[config.mk]
export PLATFORM = ihp-sg13g2
export DESIGN_NAME = ubfly_s2b_acc_flat
export DESIGN_NICKNAME = d
export VERILOG_FILES = /design/src/rtl/ubfly_s2b_acc_if.sv /design/src/rtl/ubfly_s2b_acc.sv /design/src/flat_wrapper.sv
export SDC_FILE = /design/constraint.sdc
export NUM_CORES = 1
export LEC_CHECK = 0
export ABC_AREA = 1
export BUFFER_PORTS_ARGS = -buffer_cell sg13g2_buf_2
export CAP_MARGIN = 15
export CORE_ASPECT_RATIO = 1.4
export CORE_MARGIN = 20
export CORE_UTILIZATION = 45
export CTS_CLUSTER_DIAMETER = 150
export DETAILED_ROUTE_END_ITERATION = 8
export PLACE_DENSITY_LB_ADDON = 0.1
export SYNTH_ARGS = -nofsm -noshare
export SYNTH_HDL_FRONTEND = slang
export SYNTH_SLANG_ARGS = --single-unit
[constraint.sdc]
create_clock -name iClk -period 2.5 [get_ports iClk]
set_clock_uncertainty 0.15 [all_clocks]
set_input_delay 0.25 -clock iClk [delete_from_list [all_inputs] [get_ports iClk]]
set_output_delay 0.25 -clock iClk [all_outputs]
set_load 0.02 [all_outputs]
[src/rtl/ubfly_s2b_acc_if.sv]
// rtl/ubfly_s2b_acc_if.sv - bitstream inputs and binary result outputs of the capture stage
//
// master: drives iEn/iClr/iStart and the four butterfly bitstreams, reads results.
// slave : the capture stage itself.
//   iEn                    cycle enable
//   iClr                   synchronous clear
//   iStart                 capture request (IDLE only)
//   iReal0/iImg0/iReal1/iImg1  butterfly output bitstreams
//   oReal0/oImg0/oReal1/oImg1  offset-binary counts, BITWIDTH bits
//   oValid                 one-cycle result strobe
//   oBusy                  high while skipping or accumulating
interface ubfly_s2b_acc_if #(
    parameter int BITWIDTH = 8
);
    logic                iEn;
    logic                iClr;
    logic                iStart;
    logic                iReal0;
    logic                iImg0;
    logic                iReal1;
    logic                iImg1;
    logic [BITWIDTH-1:0] oReal0;
    logic [BITWIDTH-1:0] oImg0;
    logic [BITWIDTH-1:0] oReal1;
    logic [BITWIDTH-1:0] oImg1;
    logic                oValid;
    logic                oBusy;

    modport master (
        output iEn, iClr, iStart, iReal0, iImg0, iReal1, iImg1,
        input  oReal0, oImg0, oReal1, oImg1, oValid, oBusy
    );

    modport slave (
        input  iEn, iClr, iStart, iReal0, iImg0, iReal1, iImg1,
        output oReal0, oImg0, oReal1, oImg1, oValid, oBusy
    );
endinterface

[src/rtl/ubfly_s2b_acc.sv]
// rtl/ubfly_s2b_acc.sv - counts ones of four butterfly bitstreams over a 2^BITWIDTH window
//
// Ports:
//   iClk   clock
//   iRstN  asynchronous active-low reset
//   bus    ubfly_s2b_acc_if slave: enable/clear/start, four input bitstreams,
//          four saturated offset-binary counts, oValid strobe, oBusy
module ubfly_s2b_acc #(
    parameter int BITWIDTH = 8,
    parameter int DELAY    = 2,
    parameter int CONT     = 0
) (
    input  logic            iClk,
    input  logic            iRstN,
    ubfly_s2b_acc_if.slave  bus
);
    typedef enum logic [1:0] {
        IDLE = 2'd0,
        SKIP = 2'd1,
        ACC  = 2'd2,
        DONE = 2'd3
    } state_t;

    localparam int SKW = (DELAY > 1) ? $clog2(DELAY) : 1;
    localparam logic [SKW-1:0]    SKIP_LAST = SKW'((DELAY > 0) ? DELAY - 1 : 0);
    localparam logic [BITWIDTH:0] WIN_LAST  = (BITWIDTH + 1)'((1 << BITWIDTH) - 1);

    // A fresh start goes straight to ACC when there is no pipeline fill to skip.
    localparam state_t FIRST_STATE = (DELAY == 0) ? ACC : SKIP;

    state_t                      state_q, state_d;
    logic [SKW-1:0]              skip_cnt_q, skip_cnt_d;
    logic [BITWIDTH:0]           win_cnt_q, win_cnt_d;
    logic [3:0][BITWIDTH:0]      acc_q, acc_d;
    logic [3:0][BITWIDTH-1:0]    res_q, res_d;
    logic [3:0]                  in_bits;

    assign in_bits = {bus.iImg1, bus.iReal1, bus.iImg0, bus.iReal0};

    // A full window of ones gives N, which does not fit; clamp to N-1.
    function automatic logic [BITWIDTH-1:0] sat(input logic [BITWIDTH:0] a);
        return a[BITWIDTH] ? {BITWIDTH{1'b1}} : a[BITWIDTH-1:0];
    endfunction

    always_comb begin
        state_d    = state_q;
        skip_cnt_d = skip_cnt_q;
        win_cnt_d  = win_cnt_q;
        acc_d      = acc_q;
        res_d      = res_q;

        if (bus.iClr) begin
            state_d    = IDLE;
            skip_cnt_d = '0;
            win_cnt_d  = '0;
            acc_d      = '0;
            res_d      = '0;
        end else begin
            case (state_q)
                IDLE: begin
                    if (bus.iStart) begin
                        state_d    = FIRST_STATE;
                        skip_cnt_d = '0;
                        win_cnt_d  = '0;
                        acc_d      = '0;
                    end
                end
                SKIP: begin
                    if (bus.iEn) begin
                        skip_cnt_d = skip_cnt_q + 1'b1;
                        if (skip_cnt_q == SKIP_LAST) begin
                            state_d = ACC;
                        end
                    end
                end
                ACC: begin
                    if (bus.iEn) begin
                        for (int i = 0; i < 4; i++) begin
                            acc_d[i] = acc_q[i] + {{BITWIDTH{1'b0}}, in_bits[i]};
                        end
                        win_cnt_d = win_cnt_q + 1'b1;
                        // Results are latched on the last window cycle so they are
                        // already on the outputs during the DONE strobe.
                        if (win_cnt_q == WIN_LAST) begin
                            state_d = DONE;
                            for (int i = 0; i < 4; i++) begin
                                res_d[i] = sat(acc_d[i]);
                            end
                        end
                    end
                end
                DONE: begin
                    if (CONT != 0) begin
                        state_d    = FIRST_STATE;
                        skip_cnt_d = '0;
                        win_cnt_d  = '0;
                        acc_d      = '0;
                    end else begin
                        state_d = IDLE;
                    end
                end
                default: state_d = IDLE;
            endcase
        end
    end

    always_ff @(posedge iClk or negedge iRstN) begin
        if (!iRstN) begin
            state_q    <= IDLE;
            skip_cnt_q <= '0;
            win_cnt_q  <= '0;
            acc_q      <= '0;
            res_q      <= '0;
        end else begin
            state_q    <= state_d;
            skip_cnt_q <= skip_cnt_d;
            win_cnt_q  <= win_cnt_d;
            acc_q      <= acc_d;
            res_q      <= res_d;
        end
    end

    assign bus.oReal0 = res_q[0];
    assign bus.oImg0  = res_q[1];
    assign bus.oReal1 = res_q[2];
    assign bus.oImg1  = res_q[3];
    assign bus.oValid = (state_q == DONE);
    assign bus.oBusy  = (state_q == SKIP) || (state_q == ACC);
endmodule

[src/flat_wrapper.sv]
// flat-port wrapper written by rule: the top's interface ports become plain ports
module ubfly_s2b_acc_flat 
#(
    parameter int BITWIDTH = 8,
    parameter int DELAY    = 2,
    parameter int CONT     = 0
)
  (iClk, iRstN, bus_iEn, bus_iClr, bus_iStart, bus_iReal0, bus_iImg0, bus_iReal1, bus_iImg1, bus_oReal0, bus_oImg0, bus_oReal1, bus_oImg1, bus_oValid, bus_oBusy);
  ubfly_s2b_acc_if #(.BITWIDTH(BITWIDTH)) bus_i ();
  input  logic iClk;
  input  logic iRstN;
  input wire logic [$bits(bus_i.iEn)-1:0] bus_iEn;
  input wire logic [$bits(bus_i.iClr)-1:0] bus_iClr;
  input wire logic [$bits(bus_i.iStart)-1:0] bus_iStart;
  input wire logic [$bits(bus_i.iReal0)-1:0] bus_iReal0;
  input wire logic [$bits(bus_i.iImg0)-1:0] bus_iImg0;
  input wire logic [$bits(bus_i.iReal1)-1:0] bus_iReal1;
  input wire logic [$bits(bus_i.iImg1)-1:0] bus_iImg1;
  output wire logic [$bits(bus_i.oReal0)-1:0] bus_oReal0;
  output wire logic [$bits(bus_i.oImg0)-1:0] bus_oImg0;
  output wire logic [$bits(bus_i.oReal1)-1:0] bus_oReal1;
  output wire logic [$bits(bus_i.oImg1)-1:0] bus_oImg1;
  output wire logic [$bits(bus_i.oValid)-1:0] bus_oValid;
  output wire logic [$bits(bus_i.oBusy)-1:0] bus_oBusy;
  assign bus_i.iEn = bus_iEn;
  assign bus_i.iClr = bus_iClr;
  assign bus_i.iStart = bus_iStart;
  assign bus_i.iReal0 = bus_iReal0;
  assign bus_i.iImg0 = bus_iImg0;
  assign bus_i.iReal1 = bus_iReal1;
  assign bus_i.iImg1 = bus_iImg1;
  assign bus_oReal0 = bus_i.oReal0;
  assign bus_oImg0 = bus_i.oImg0;
  assign bus_oReal1 = bus_i.oReal1;
  assign bus_oImg1 = bus_i.oImg1;
  assign bus_oValid = bus_i.oValid;
  assign bus_oBusy = bus_i.oBusy;
  ubfly_s2b_acc #(.BITWIDTH(BITWIDTH), .DELAY(DELAY), .CONT(CONT)) u_core (.iClk(iClk), .iRstN(iRstN), .bus(bus_i));
endmodule
# ---- Yosys cells after proc, flatten, opt, wreduce, memory -nomap -nowiden
# Cells that the tools add are included.
# W data, S select, Z words.
dict set report totals {
  ff_bits 80
  input_bits 9
  out_inout_bits 34
}
dict set report op_classes {
  add_sub_neg 6
  n_eq_ne 9
  n_mux 27
  reduce_logical 11
}
# cell count
set ops {}
lappend ops {{$mux W32} 4}
lappend ops {{$mux W36} 3}
lappend ops {{$pmux W36 S2} 1}
lappend ops {{$add A9 B1 Y9} 4}
lappend ops {{$mux W8} 4}
lappend ops {{$mux W9} 3}
lappend ops {{$pmux W9 S2} 1}
lappend ops {{$mux W2} 6}
lappend ops {{$add A9 B1 Y9 const B} 1}
lappend ops {{$eq A9 B8 Y1 const B} 1}
lappend ops {{$ne A3 B3 Y1 const B} 3}
lappend ops {{$reduce_and A3 Y1} 3}
lappend ops {{$pmux W2 S4} 1}
lappend ops {{$ne A3 B2 Y1 const B} 2}
lappend ops {{$reduce_bool A2 Y1} 3}
lappend ops {{$reduce_bool A3 Y1} 2}
lappend ops {{$reduce_and A5 Y1} 1}
lappend ops {{$eq A2 B2 Y1 const B} 2}
lappend ops {{$mux W1} 3}
lappend ops {{$eq A2 B1 Y1 const B} 1}
lappend ops {{$logic_not A2 Y1} 1}
lappend ops {{$pmux W1 S2} 1}
lappend ops {{$add A1 B1 Y1 const B} 1}
lappend ops {{$logic_or A1 B1 Y1} 1}

# ---- Longest topological paths before layout
# Gate-level depths: netlist of run 1.
dict set report depth {
  ltp_word 6
  depth_mapped 13
}

# ---- Least setup slack after synthesis of run 1
# No wires, ideal clock.
dict set report synth_timing {
  path_type {register to register}
  from {register u_core.win_cnt_q[0]}
  to {register u_core.res_q (netlist bit u_core.bus.oImg0[7])}
  arrival_ps 1164
  required_time_ps 2231
  slack_ps 1068
  path_stages_with_launch 14
  path_cell_list {dfrbpq_1 > nand2_2 > inv_4 > nand2_2 > nor2_2 > nand2_2 > nor2b_2 > nand3_1 > or2_1 > buf_4 > nor2_2 > buf_8 > nand2_2 > nand2_1}
}
dict set report synth_between {
  elab_chain_len 3
}
# element line
set synth_lines {}
lappend synth_lines {{start, declared} ubfly_s2b_acc.sv:33} ;# logic [BITWIDTH:0] win_cnt_q, win_cnt_d;
lappend synth_lines {{start signal, assigned} ubfly_s2b_acc.sv:117} ;# win_cnt_q <= win_cnt_d;
lappend synth_lines {{$eq A9 B8 Y1} ubfly_s2b_acc.sv:84} ;# if (win_cnt_q == WIN_LAST) begin
lappend synth_lines {{$reduce_bool A2 Y1 (no line)} --}
lappend synth_lines {{$reduce_and A3 Y1 (no line)} --}
lappend synth_lines {{end signal, assigned} ubfly_s2b_acc.sv:119} ;# res_q <= res_d;
lappend synth_lines {{end, declared} ubfly_s2b_acc.sv:35} ;# logic [3:0][BITWIDTH-1:0] res_q, res_d;
# No other way between the ends.
# A chain may end at the register's enable or synchronous reset.

# ---- Final worst setup path of run 1
dict set report layout_timing {
  from {register u_core.win_cnt_q[0]}
  to {register u_core.res_q (netlist bit u_core.bus.oImg1[2])}
}
# Same word-level chain as after synthesis.

==> flow_metrics.py, run 1 <==
metrics = {
    "clocking": {
        "cts_tree": "done",
        "clk_pin_slew_ns": 0.03,
        "clockBufferDepth": 2,
        "cts_buffers": 17,
        "cts-resized-gates": 0,
        "postCtsSetupRepairBufs": 0,
        "ctsRootBufferMaster": "buf_8",
        "numClockSinks": 80,
        "insertion_delay_ns": 0.29,
        "cts_max_level": 4,
    },
    "sta": {
        "tns_ns": 0,
        "hold_viol": 0,
        "drv_fanout": 1,
        "slew_headroom_pct": 86.89,
        "setup_viol": 0,
        "fin_crit_ns": 1.811,
        "max_freq_ghz": 0.5521,
        "rsz0062_at_grt": "false",
        "worst_pin_slew_ns": 0.3286,
        "timing.final.crit_share_pct": 72.45,
        "finalMaxSlewViolations": 0,
        "holdWs_ns": 0.06683,
    },
    "floorplanning": {
        "taps": 0,
        "ios": 43,
        "chipHeight_microns": 193.0,
        "placementRows": 39,
        "initial_core_util_pct": 46.85,
        "core_area_sq_mm": 0.01606,
        "die_area_sq_mm": 0.02882,
        "die_x_microns": 149.3,
    },
    "yosys": {
        "yosys_warnings": 1,
        "syn_area_per_cell_sq_um": 15.33,
        "synth_commonest_cells": "106 x nand2_1, 80 x dfrbpq_1, 75 x nand3_1",
        "netlist_instances": 491,
        "ys.flop_type": "dfrbpq_1",
        "syn_area_sq_mm": 0.007526,
        "synthTopCellsByArea": "dfrbpq_1 52%, nand2_1 10%, nand3_1 9.0%",
        "yosysTopAreaCell": "dfrbpq_1",
        "ys_ff_latch": 80,
        "synth_top_cell_area_share_pct": 52.07,
        "synth.net_count": 500,
        "ys_types": 25,
        "synth.most_common_cell": "nand2_1",
        "synth-seq-area-share_pct": 52.07,
    },
    "routing": {
        "drc": 0,
        "wl_per_cell_microns": 22.49,
        "vias": 3346,
        "ant_nets": 0,
        "wirelength_microns": 12840,
        "drtIter0Drc": 170,
        "vias_per_cell": 5.860,
        "firstDrtPassIters": 4,
    },
    "cells_and_area": {
        "fillers": 895,
        "final_cell_count_no_fill": 571,
        "fin_area_sq_mm": 0.008747,
        "antennaDiodeCount": 0,
        "layout-drive-gt1-share_pct": 19.09,
        "area_growth_pct": 16.22,
        "finalCoreUtilization_pct": 54.46,
        "num-nets-final": 582,
    },
    "global_routing": {
        "grt_max_degree": 17,
        "use_metal2_pct": 16.92,
        "grt_usage_pct": 6.395,
        "grt.overflow.total": 0,
        "busiest_layer": "Metal2",
        "grt_pass1_wl_microns": 20710,
        "use_metal4_pct": 0,
        "gr-usage-metal3_pct": 9.525,
        "grt_pass1_vias": 3478,
        "antenna_found_initial": 0,
    },
    "placement": {
        "hpwl_microns": 9887,
        "gp_congestion": 0.4756,
        "port_buffers": 42,
        "postPlaceCellArea_sq_mm": 0.007982,
        "dpl.cell_count": 553,
    },
    "worst_setup_path": {
        "start_kind": "register",
        "end_kind": "register",
        "cp_max_fo": 8,
        "crit_type": "reg2reg",
        "crit_required_ns": 2.53,
        "cpPeakStageDelay_ns": 0.20,
        "cp_cell_sequence": "nand2_2 > inv_4 > nand2_2 > nor2_2 > nand2_2 > nor2b_2 > nand3_1 > or2_1 > buf_1 > buf_1 > buf_1 > nand3_1 > nand2_1",
        "critPathTopFamily": "simple AND/OR/NAND/NOR gates",
        "path_buf_inv": 4,
        "cp.arrival_ns": 1.84,
        "ff2ff_path_depth": 13,
        "crit_cells": 13,
        "cpMaxStageDelayCell": "dfrbpq_1",
    },
    "status": {
        "status": "complete, but fails checks",
        "violations": "fanout limit",
    },
    "run": {
        "max-cap-violations": 0,
    },
    "power_and_ir_drop": {
        "ir_drop_v": 0.004547,
        "p_leak_uw": 0.5097,
        "p_per_area_mw_per_mm2": 398.8,
    },
    "min_path": {
        "hp-class": "in2reg",
        "whs_path_depth": 3,
    },
}
what timing repair did:
item | in CTS | in global routing
setup endpoints to repair | 0 | 0
hold buffers | 1 | 0
endpoints found under the hold margin | 2 | 0
worst min-delay path, cell delays in order:
cell	delay, ns
buf_2	0.08
o21ai_1	0.10
a22oi_1	0.05
through the flow:
stage / setup WS, ns / power [uW]
final: 0.6887 / 3488
after global routing: 0.4872 / 3609
after CTS: 0.6782 / 3515
after detailed placement: 0.5799 / 2144
after global placement: 0.6955 / 2143
after floorplan: 1.068 / 2041
state kept, by name (all words and copies together) (netlist names):
name               flops
u_core.acc_q          36
u_core.skip_cnt_q      1
u_core.bus.oImg0       8
u_core.bus.oReal0      8
u_core.bus.oReal1      8
u_core.state_q         2
u_core.bus.oImg1       8
u_core.win_cnt_q       9
routing by layer:
layer	vias up	routed length (microns)	share of wire [%]
Metal2	1483	7317	57
Metal5	-	0	0
Metal1	1822	-	-
Metal3	41	5335	42
Metal4	0	188	1.5
kinds of logic (layout without fill, tap and decap cells):
group / Yosys count / in the layout / synth area share [%]
xor+xnor: 17 / 17 / 3.279
buf+inv: 72 / 152 / 6.798
simple gates: 258 / 258 / 30.04
flops: 80 / 80 / 52.07
compound gates: 64 / 64 / 7.811
report_power, final:
group | internal [uW] | switching (uW)
Combinational | 85.0 | 220
Sequential | 1800 | 26.0
Clock | 956 | 404
placed cells by master (no fill, tap or decap), drive strengths merged:
master,netlist,final
dlygate4sd3,0,1
a21oi,15,15
a22oi,1,1
nand3,75,75
nand2,143,143
xnor2,8,8
nand2b,13,13
a221oi,1,1
dfrbpq,80,80
nor2b,5,5
nor3,6,6
nand4,5,5
or2,1,1
inv,49,49
o21ai,47,47
xor2,9,9
nor2,10,10
buf,23,102
cell type report:
| cell class | instances | area, sq um | share of cell area [%] |
|---|---|---|---|
| multi-input cells | 339 | 3095 | 35.39 |
| repair buffers | 86 | 709.4 | 8.110 |
| flip-flops and latches | 80 | 3919 | 44.80 |
| inverters | 49 | 274.0 | 3.132 |
| clock buffers | 17 | 749.3 | 8.567 |
final timing paths:
path / from / to / slack (ns)
worst min-delay path: bus_iEn / u_core.skip_cnt_q / 0.07
worst max-delay path: u_core.win_cnt_q[0] / u_core.bus.oImg1[2] / 0.69
worst min register to register: u_core.win_cnt_q[6] / u_core.win_cnt_q[6] / 0.13
max in group asynchronous: iRstN / u_core.acc_q[18] / 1.10
worst max register to register: u_core.win_cnt_q[0] / u_core.bus.oImg1[2] / 0.69
min in group asynchronous: iRstN / u_core.acc_q[1] / 0.37
(Power assumes the default switching activity.)
==> inputs of run 2 (changes only) <==
Clock period 2.5 ns to 1.8 ns, I/O delays scaled along.
==> run 2 against run 1 <==
Compared with the run above: the run still ends with fanout limit unresolved; utilization rose by 1.5 points; setup slack got worse by 0.59 ns; sequential power rose by 39%; sequential cell count did not move; critical path depth fell by 1; hold slack got worse by 0.054 ns; global-route usage rose by 0.15 points; total power rose by 39%; clock power rose by 38%; combinational power rose by 47%; die area did not move.
==> flow_metrics.py, run 2 (synthesized netlist as in run 1, its figures left out) <==
metrics = {
    "routing": {
        "wl_per_cell_microns": 22.34,
        "drc": 0,
        "drtIter0Drc": 170,
        "ant_nets": 0,
        "firstDrtPassIters": 4,
        "vias": 3374,
        "wirelength_microns": 13200,
        "vias_per_cell": 5.709,
    },
    "sta": {
        "hold_viol": 0,
        "timing.final.crit_share_pct": 94.71,
        "slew_headroom_pct": 90.27,
        "rsz0062_at_grt": "false",
        "fin_crit_ns": 1.705,
        "finalMaxSlewViolations": 0,
        "drv_fanout": 1,
        "setup_viol": 0,
        "max_freq_ghz": 0.5866,
        "worst_pin_slew_ns": 0.2439,
        "tns_ns": 0,
    },
    "floorplanning": {
        "core_area_sq_mm": 0.01606,
        "taps": 0,
        "placementRows": 39,
        "ios": 43,
        "chipHeight_microns": 193.0,
        "initial_core_util_pct": 46.85,
        "die_x_microns": 149.3,
        "die_area_sq_mm": 0.02882,
    },
    "worst_setup_path": {
        "cpMaxStageDelayCell": "dlygate4sd3_1",
        "crit_top_cell": "nand3_1",
        "cp.arrival_ns": 1.73,
        "crit_end": "u_core.bus.oReal1[5]",
        "start_kind": "input port",
        "cpPeakStageDelay_ns": 0.34,
        "r2r_start": "u_core.state_q[1]",
        "crit_type": "in2reg",
        "rrSetupSlack_ns": 0.15,
        "cp_cell_sequence": "dlygate4sd3_1 > buf_2 > nand2_1 > nor3_2 > nand3_1 > nor2b_2 > nand3_1 > nand2_2 > buf_1 > nand3_1 > nand2_2 > nand2_1",
        "ff2ff_path_depth": 10,
        "r2r-end": "u_core.acc_q[30]",
        "cp_max_fo": 7,
        "end_kind": "register",
        "crit_start": "bus_iReal1",
        "crit_required_ns": 1.83,
    },
    "power_and_ir_drop": {
        "p_leak_uw": 0.4996,
        "p_per_area_mw_per_mm2": 541.3,
        "ir_drop_v": 0.007451,
    },
    "min_path": {
        "hp-class": "in2reg",
        "hp-start": "bus_iReal0",
    },
    "cells_and_area": {
        "antennaDiodeCount": 0,
        "reg_top3": "u_core.acc_q (36), u_core.win_cnt_q (9)",
        "largest_register_ffs": 36,
        "final_common_cell": "nand2_1",
        "fin_area_sq_mm": 0.008987,
        "fillers": 895,
        "top_register": "u_core.acc_q",
        "layout-drive-gt1-share_pct": 19.63,
        "num-nets-final": 602,
        "final_cell_mix": "106 x nand2_1, 80 x dfrbpq_1, 75 x nand3_1, 53 x buf_1",
        "area_growth_pct": 19.41,
    },
    "placement": {
        "port_buffers": 42,
        "gp_congestion": 0.4774,
        "postPlaceCellArea_sq_mm": 0.008125,
        "hpwl_microns": 10120,
    },
    "clocking": {
        "insertion_delay_ns": 0.29,
        "clk_pin_slew_ns": 0.03,
        "cts_buffers": 17,
        "cts_max_level": 4,
        "clockBufferDepth": 2,
        "cts_tree": "done",
        "ctsRootBufferMaster": "buf_8",
        "numClockSinks": 80,
    },
    "global_routing": {
        "grt_pass1_vias": 3448,
        "antenna_found_initial": 0,
        "grt_pass1_wl_microns": 21220,
        "grt_usage_pct": 6.546,
        "grt_max_degree": 17,
        "grt.overflow.total": 0,
    },
    "status": {
        "status": "complete, but fails checks",
        "violations": "fanout limit",
    },
    "run": {
        "max-cap-violations": 0,
    },
}
==> run 2: through the flow <==
| step | setup slack (ns) | instances | utilization [%] | power (uW) | hold WS, ns |
|---|---|---|---|---|---|
| after global routing | 0.001946 | 591 | 55.95 | 5031 | 0.02146 |
| after global placement | 0.1733 | 566 | 50.58 | 2988 | 0.1286 |
| after floorplan | 0.3677 | 491 | - | 2835 | 0.1138 |
| after detailed placement | 0.1219 | 566 | 50.58 | 2999 | 0.1332 |
| final | 0.09523 | 591 | 55.95 | 4865 | 0.01252 |
| after CTS | 0.1058 | 587 | 55.65 | 4906 | 0.004399 |
==> run 2: worst max-delay path: cells and delay by family <==
| kind | cells | cell delay (ns) |
|---|---|---|
| AND/OR/NAND/NOR | 9 | 0.98 |
| buffers and inverters | 3 | 0.57 |
==> run 2: what timing repair did <==
item,4_1_cts,5_1_grt
setup buffers,0,4
hold endpoints to repair,5,0
resized for setup,0,1
endpoints found under the setup margin,0,14
hold buffers,4,0
==> run 2: worst min-delay path by stage <==
| stage | to | cells past startpoint |
|---|---|---|
| CTS | u_core.acc_q[0] | 4 |
| global route | u_core.acc_q[9] | 4 |
| floorplan | u_core.win_cnt_q[6] | 2 |
| finish | u_core.acc_q[0] | 4 |
| global placement | u_core.win_cnt_q[6] | 2 |
| detailed placement | u_core.win_cnt_q[6] | 2 |
==> run 2: routing by layer <==
layer	vias to the layer above	wire length (microns)	track usage, %
Metal3	31	5312	9.451
Metal4	0	183	0
Metal2	1475	7707	17.71
Metal1	1868	-	-
Metal5	-	0	0
==> run 2: cell type report <==
| cell class | instances | area [sq um] | area share (%) |
|---|---|---|---|
| flip-flops and latches | 80 | 3919 | 43.61 |
| repair buffers | 106 | 948.9 | 10.56 |
| clock buffers | 17 | 749.3 | 8.338 |
| inverters | 49 | 274.0 | 3.049 |
| multi-input cells | 339 | 3095 | 34.44 |
==> run 2: power breakdown <==
group	internal [uW]	switching [uW]
combinational	134	315
sequential	2500	34.4
clock	1330	557
==> inputs of run 3 (changes only) <==
Settings changed: GPL_TIMING_DRIVEN from default to 0.
==> run 3 against run 2 <==
Compared with the run above: the run still ends with fanout limit unresolved; sequential share of layout area is 0.73 points lower; hold slack better by 0.00085 ns; final area increased by 1.8%; routed wire length is 11% higher; clock-buffer cell count is the same; global-route usage increased by 0.79 points; utilization up 0.98 points; total power increased by 1.5%; sequential cell count did not move.
==> flow_metrics.py, run 3 (synthesized netlist as in run 1, its figures left out) <==
metrics = {
    "floorplanning": {
        "initial_core_util_pct": 46.85,
        "core_area_sq_mm": 0.01606,
        "ios": 43,
        "die_x_microns": 149.3,
        "die_area_sq_mm": 0.02882,
        "chipHeight_microns": 193.0,
        "placementRows": 39,
        "taps": 0,
    },
    "worst_setup_path": {
        "crit_required_ns": 1.84,
        "start_kind": "register",
        "cp_max_fo": 8,
        "r2r_start": "u_core.win_cnt_q[1]",
        "end_kind": "register",
        "crit_start": "u_core.win_cnt_q[1]",
        "ff2ff_path_depth": 15,
        "cp.arrival_ns": 1.72,
        "crit_type": "reg2reg",
    },
    "clocking": {
        "clk_pin_slew_ns": 0.03,
        "cts_tree": "done",
        "numClockSinks": 80,
        "insertion_delay_ns": 0.30,
        "ctsRootBufferMaster": "buf_8",
        "cts_buffers": 17,
        "clockBufferDepth": 2,
        "cts_max_level": 4,
    },
    "cells_and_area": {
        "area_growth_pct": 21.50,
        "layout-drive-gt1-share_pct": 22.46,
        "final_common_cell": "nand2_1",
        "reg_top3": "u_core.acc_q (36), u_core.win_cnt_q (9)",
        "largest_register_ffs": 36,
        "num-nets-final": 612,
        "final_cell_mix": "105 x nand2_1, 79 x dfrbpq_1, 75 x nand3_1, 57 x buf_2",
        "multi_input_area_sq_mm": 0.003099,
        "antennaDiodeCount": 0,
        "top_register": "u_core.acc_q",
        "regArea_sq_mm": 0.003921,
        "fillers": 914,
    },
    "global_routing": {
        "grt_max_degree": 17,
        "grt_pass1_wl_microns": 23170,
        "grt_pass1_vias": 3647,
        "antenna_found_initial": 0,
        "grt_usage_pct": 7.340,
        "grt.overflow.total": 0,
    },
    "routing": {
        "vias_per_cell": 5.912,
        "drc": 0,
        "firstDrtPassIters": 4,
        "ant_nets": 0,
        "vias": 3553,
        "wl_per_cell_microns": 24.47,
        "drtIter0Drc": 194,
        "wirelength_microns": 14710,
    },
    "sta": {
        "finalMaxSlewViolations": 0,
        "worst_pin_slew_ns": 0.2458,
        "fin_crit_ns": 1.686,
        "holdWs_ns": 0.01336,
        "drv_fanout": 1,
        "max_freq_ghz": 0.5932,
        "tns_ns": 0,
        "rsz0062_at_grt": "false",
        "setup_viol": 0,
        "timing.final.crit_share_pct": 93.66,
        "hold_viol": 0,
        "slew_headroom_pct": 90.20,
    },
    "status": {
        "status": "complete, but fails checks",
        "violations": "fanout limit",
    },
    "placement": {
        "port_buffers": 42,
        "hpwl_microns": 11220,
        "gp_congestion": 0.4782,
    },
    "min_path": {
        "hp-class": "in2reg",
        "whs_path_depth": 4,
        "hp-start": "bus_iReal0",
    },
    "power_and_ir_drop": {
        "ir_drop_v": 0.01156,
        "p_leak_uw": 0.4857,
        "p_per_area_mw_per_mm2": 540.2,
    },
    "run": {
        "max-cap-violations": 0,
    },
}
==> run 3: cell type report <==
type / count / share of cell area (%)
clock buffer: 17 / 8.194
timing repair buffer: 93 / 9.444
multi-input combinational: 339 / 33.89
sequential: 80 / 42.88
buffer: 23 / 2.599
inverter: 49 / 2.996
==> run 3: worst paths after layout <==
kind | end | slack, ns
setup reg to reg | u_core.bus.oImg1[6] | 0.11
hold / removal | u_core.acc_q[0] | 0.01
max in group asynchronous | u_core.acc_q[14] | 0.84
min in group asynchronous | u_core.bus.oReal0[4] | 0.10
hold reg to reg | u_core.win_cnt_q[6] | 0.13
setup / recovery | u_core.bus.oImg1[6] | 0.11
==> run 3: critical path: stages, from the launching register on <==
cell	delay, ns
dfrbpq_1	0.19
nand2_2	0.07
inv_4	0.04
nand2_2	0.06
nor2_2	0.09
nand2_2	0.07
nor2b_2	0.08
nand3_1	0.13
or2_1	0.13
buf_4	0.10
nor2_2	0.08
buf_8	0.10
buf_8	0.07
buf_4	0.12
nand2_2	0.06
nand2_1	0.03
==> run 3: metal layers <==
layer	GRT usage, %	wire, microns
Metal5	0	19
Metal4	0	411
Metal3	10.37	5848
Metal2	20.16	8426
==> run 3: timing repair <==
action | in CTS | in global routing
setup buffers | 2 | 6
hold endpoints to repair | 3 | 1
hold buffers | 3 | 1
setup endpoints to repair | 48 | 57
pin swaps | 1 | 11
gates resized for setup | 4 | 15
==> run 3: report_power, final <==
group          internal, uW  switching (uW)  total, uW
Sequential             2500            26.7       2520
Combinational           166             355        521
Clock                  1330             565       1890
==> run 3: per-stage QoR <==
step           std cells  total power (uW)  setup slack, ns  util [%]  cell area (sq um)
2_1_floorplan        491              2835           0.3677         -               7526
3_3_place_gp         533              2992           0.1244     49.23               7907
3_5_place_dp         572              3052          -0.1768     50.99               8190
4_1_cts              594              4955          0.01410     56.20               9027
5_1_grt              601              5108        0.0005274     56.93               9145
6_report             601              4940           0.1142     56.93               9145
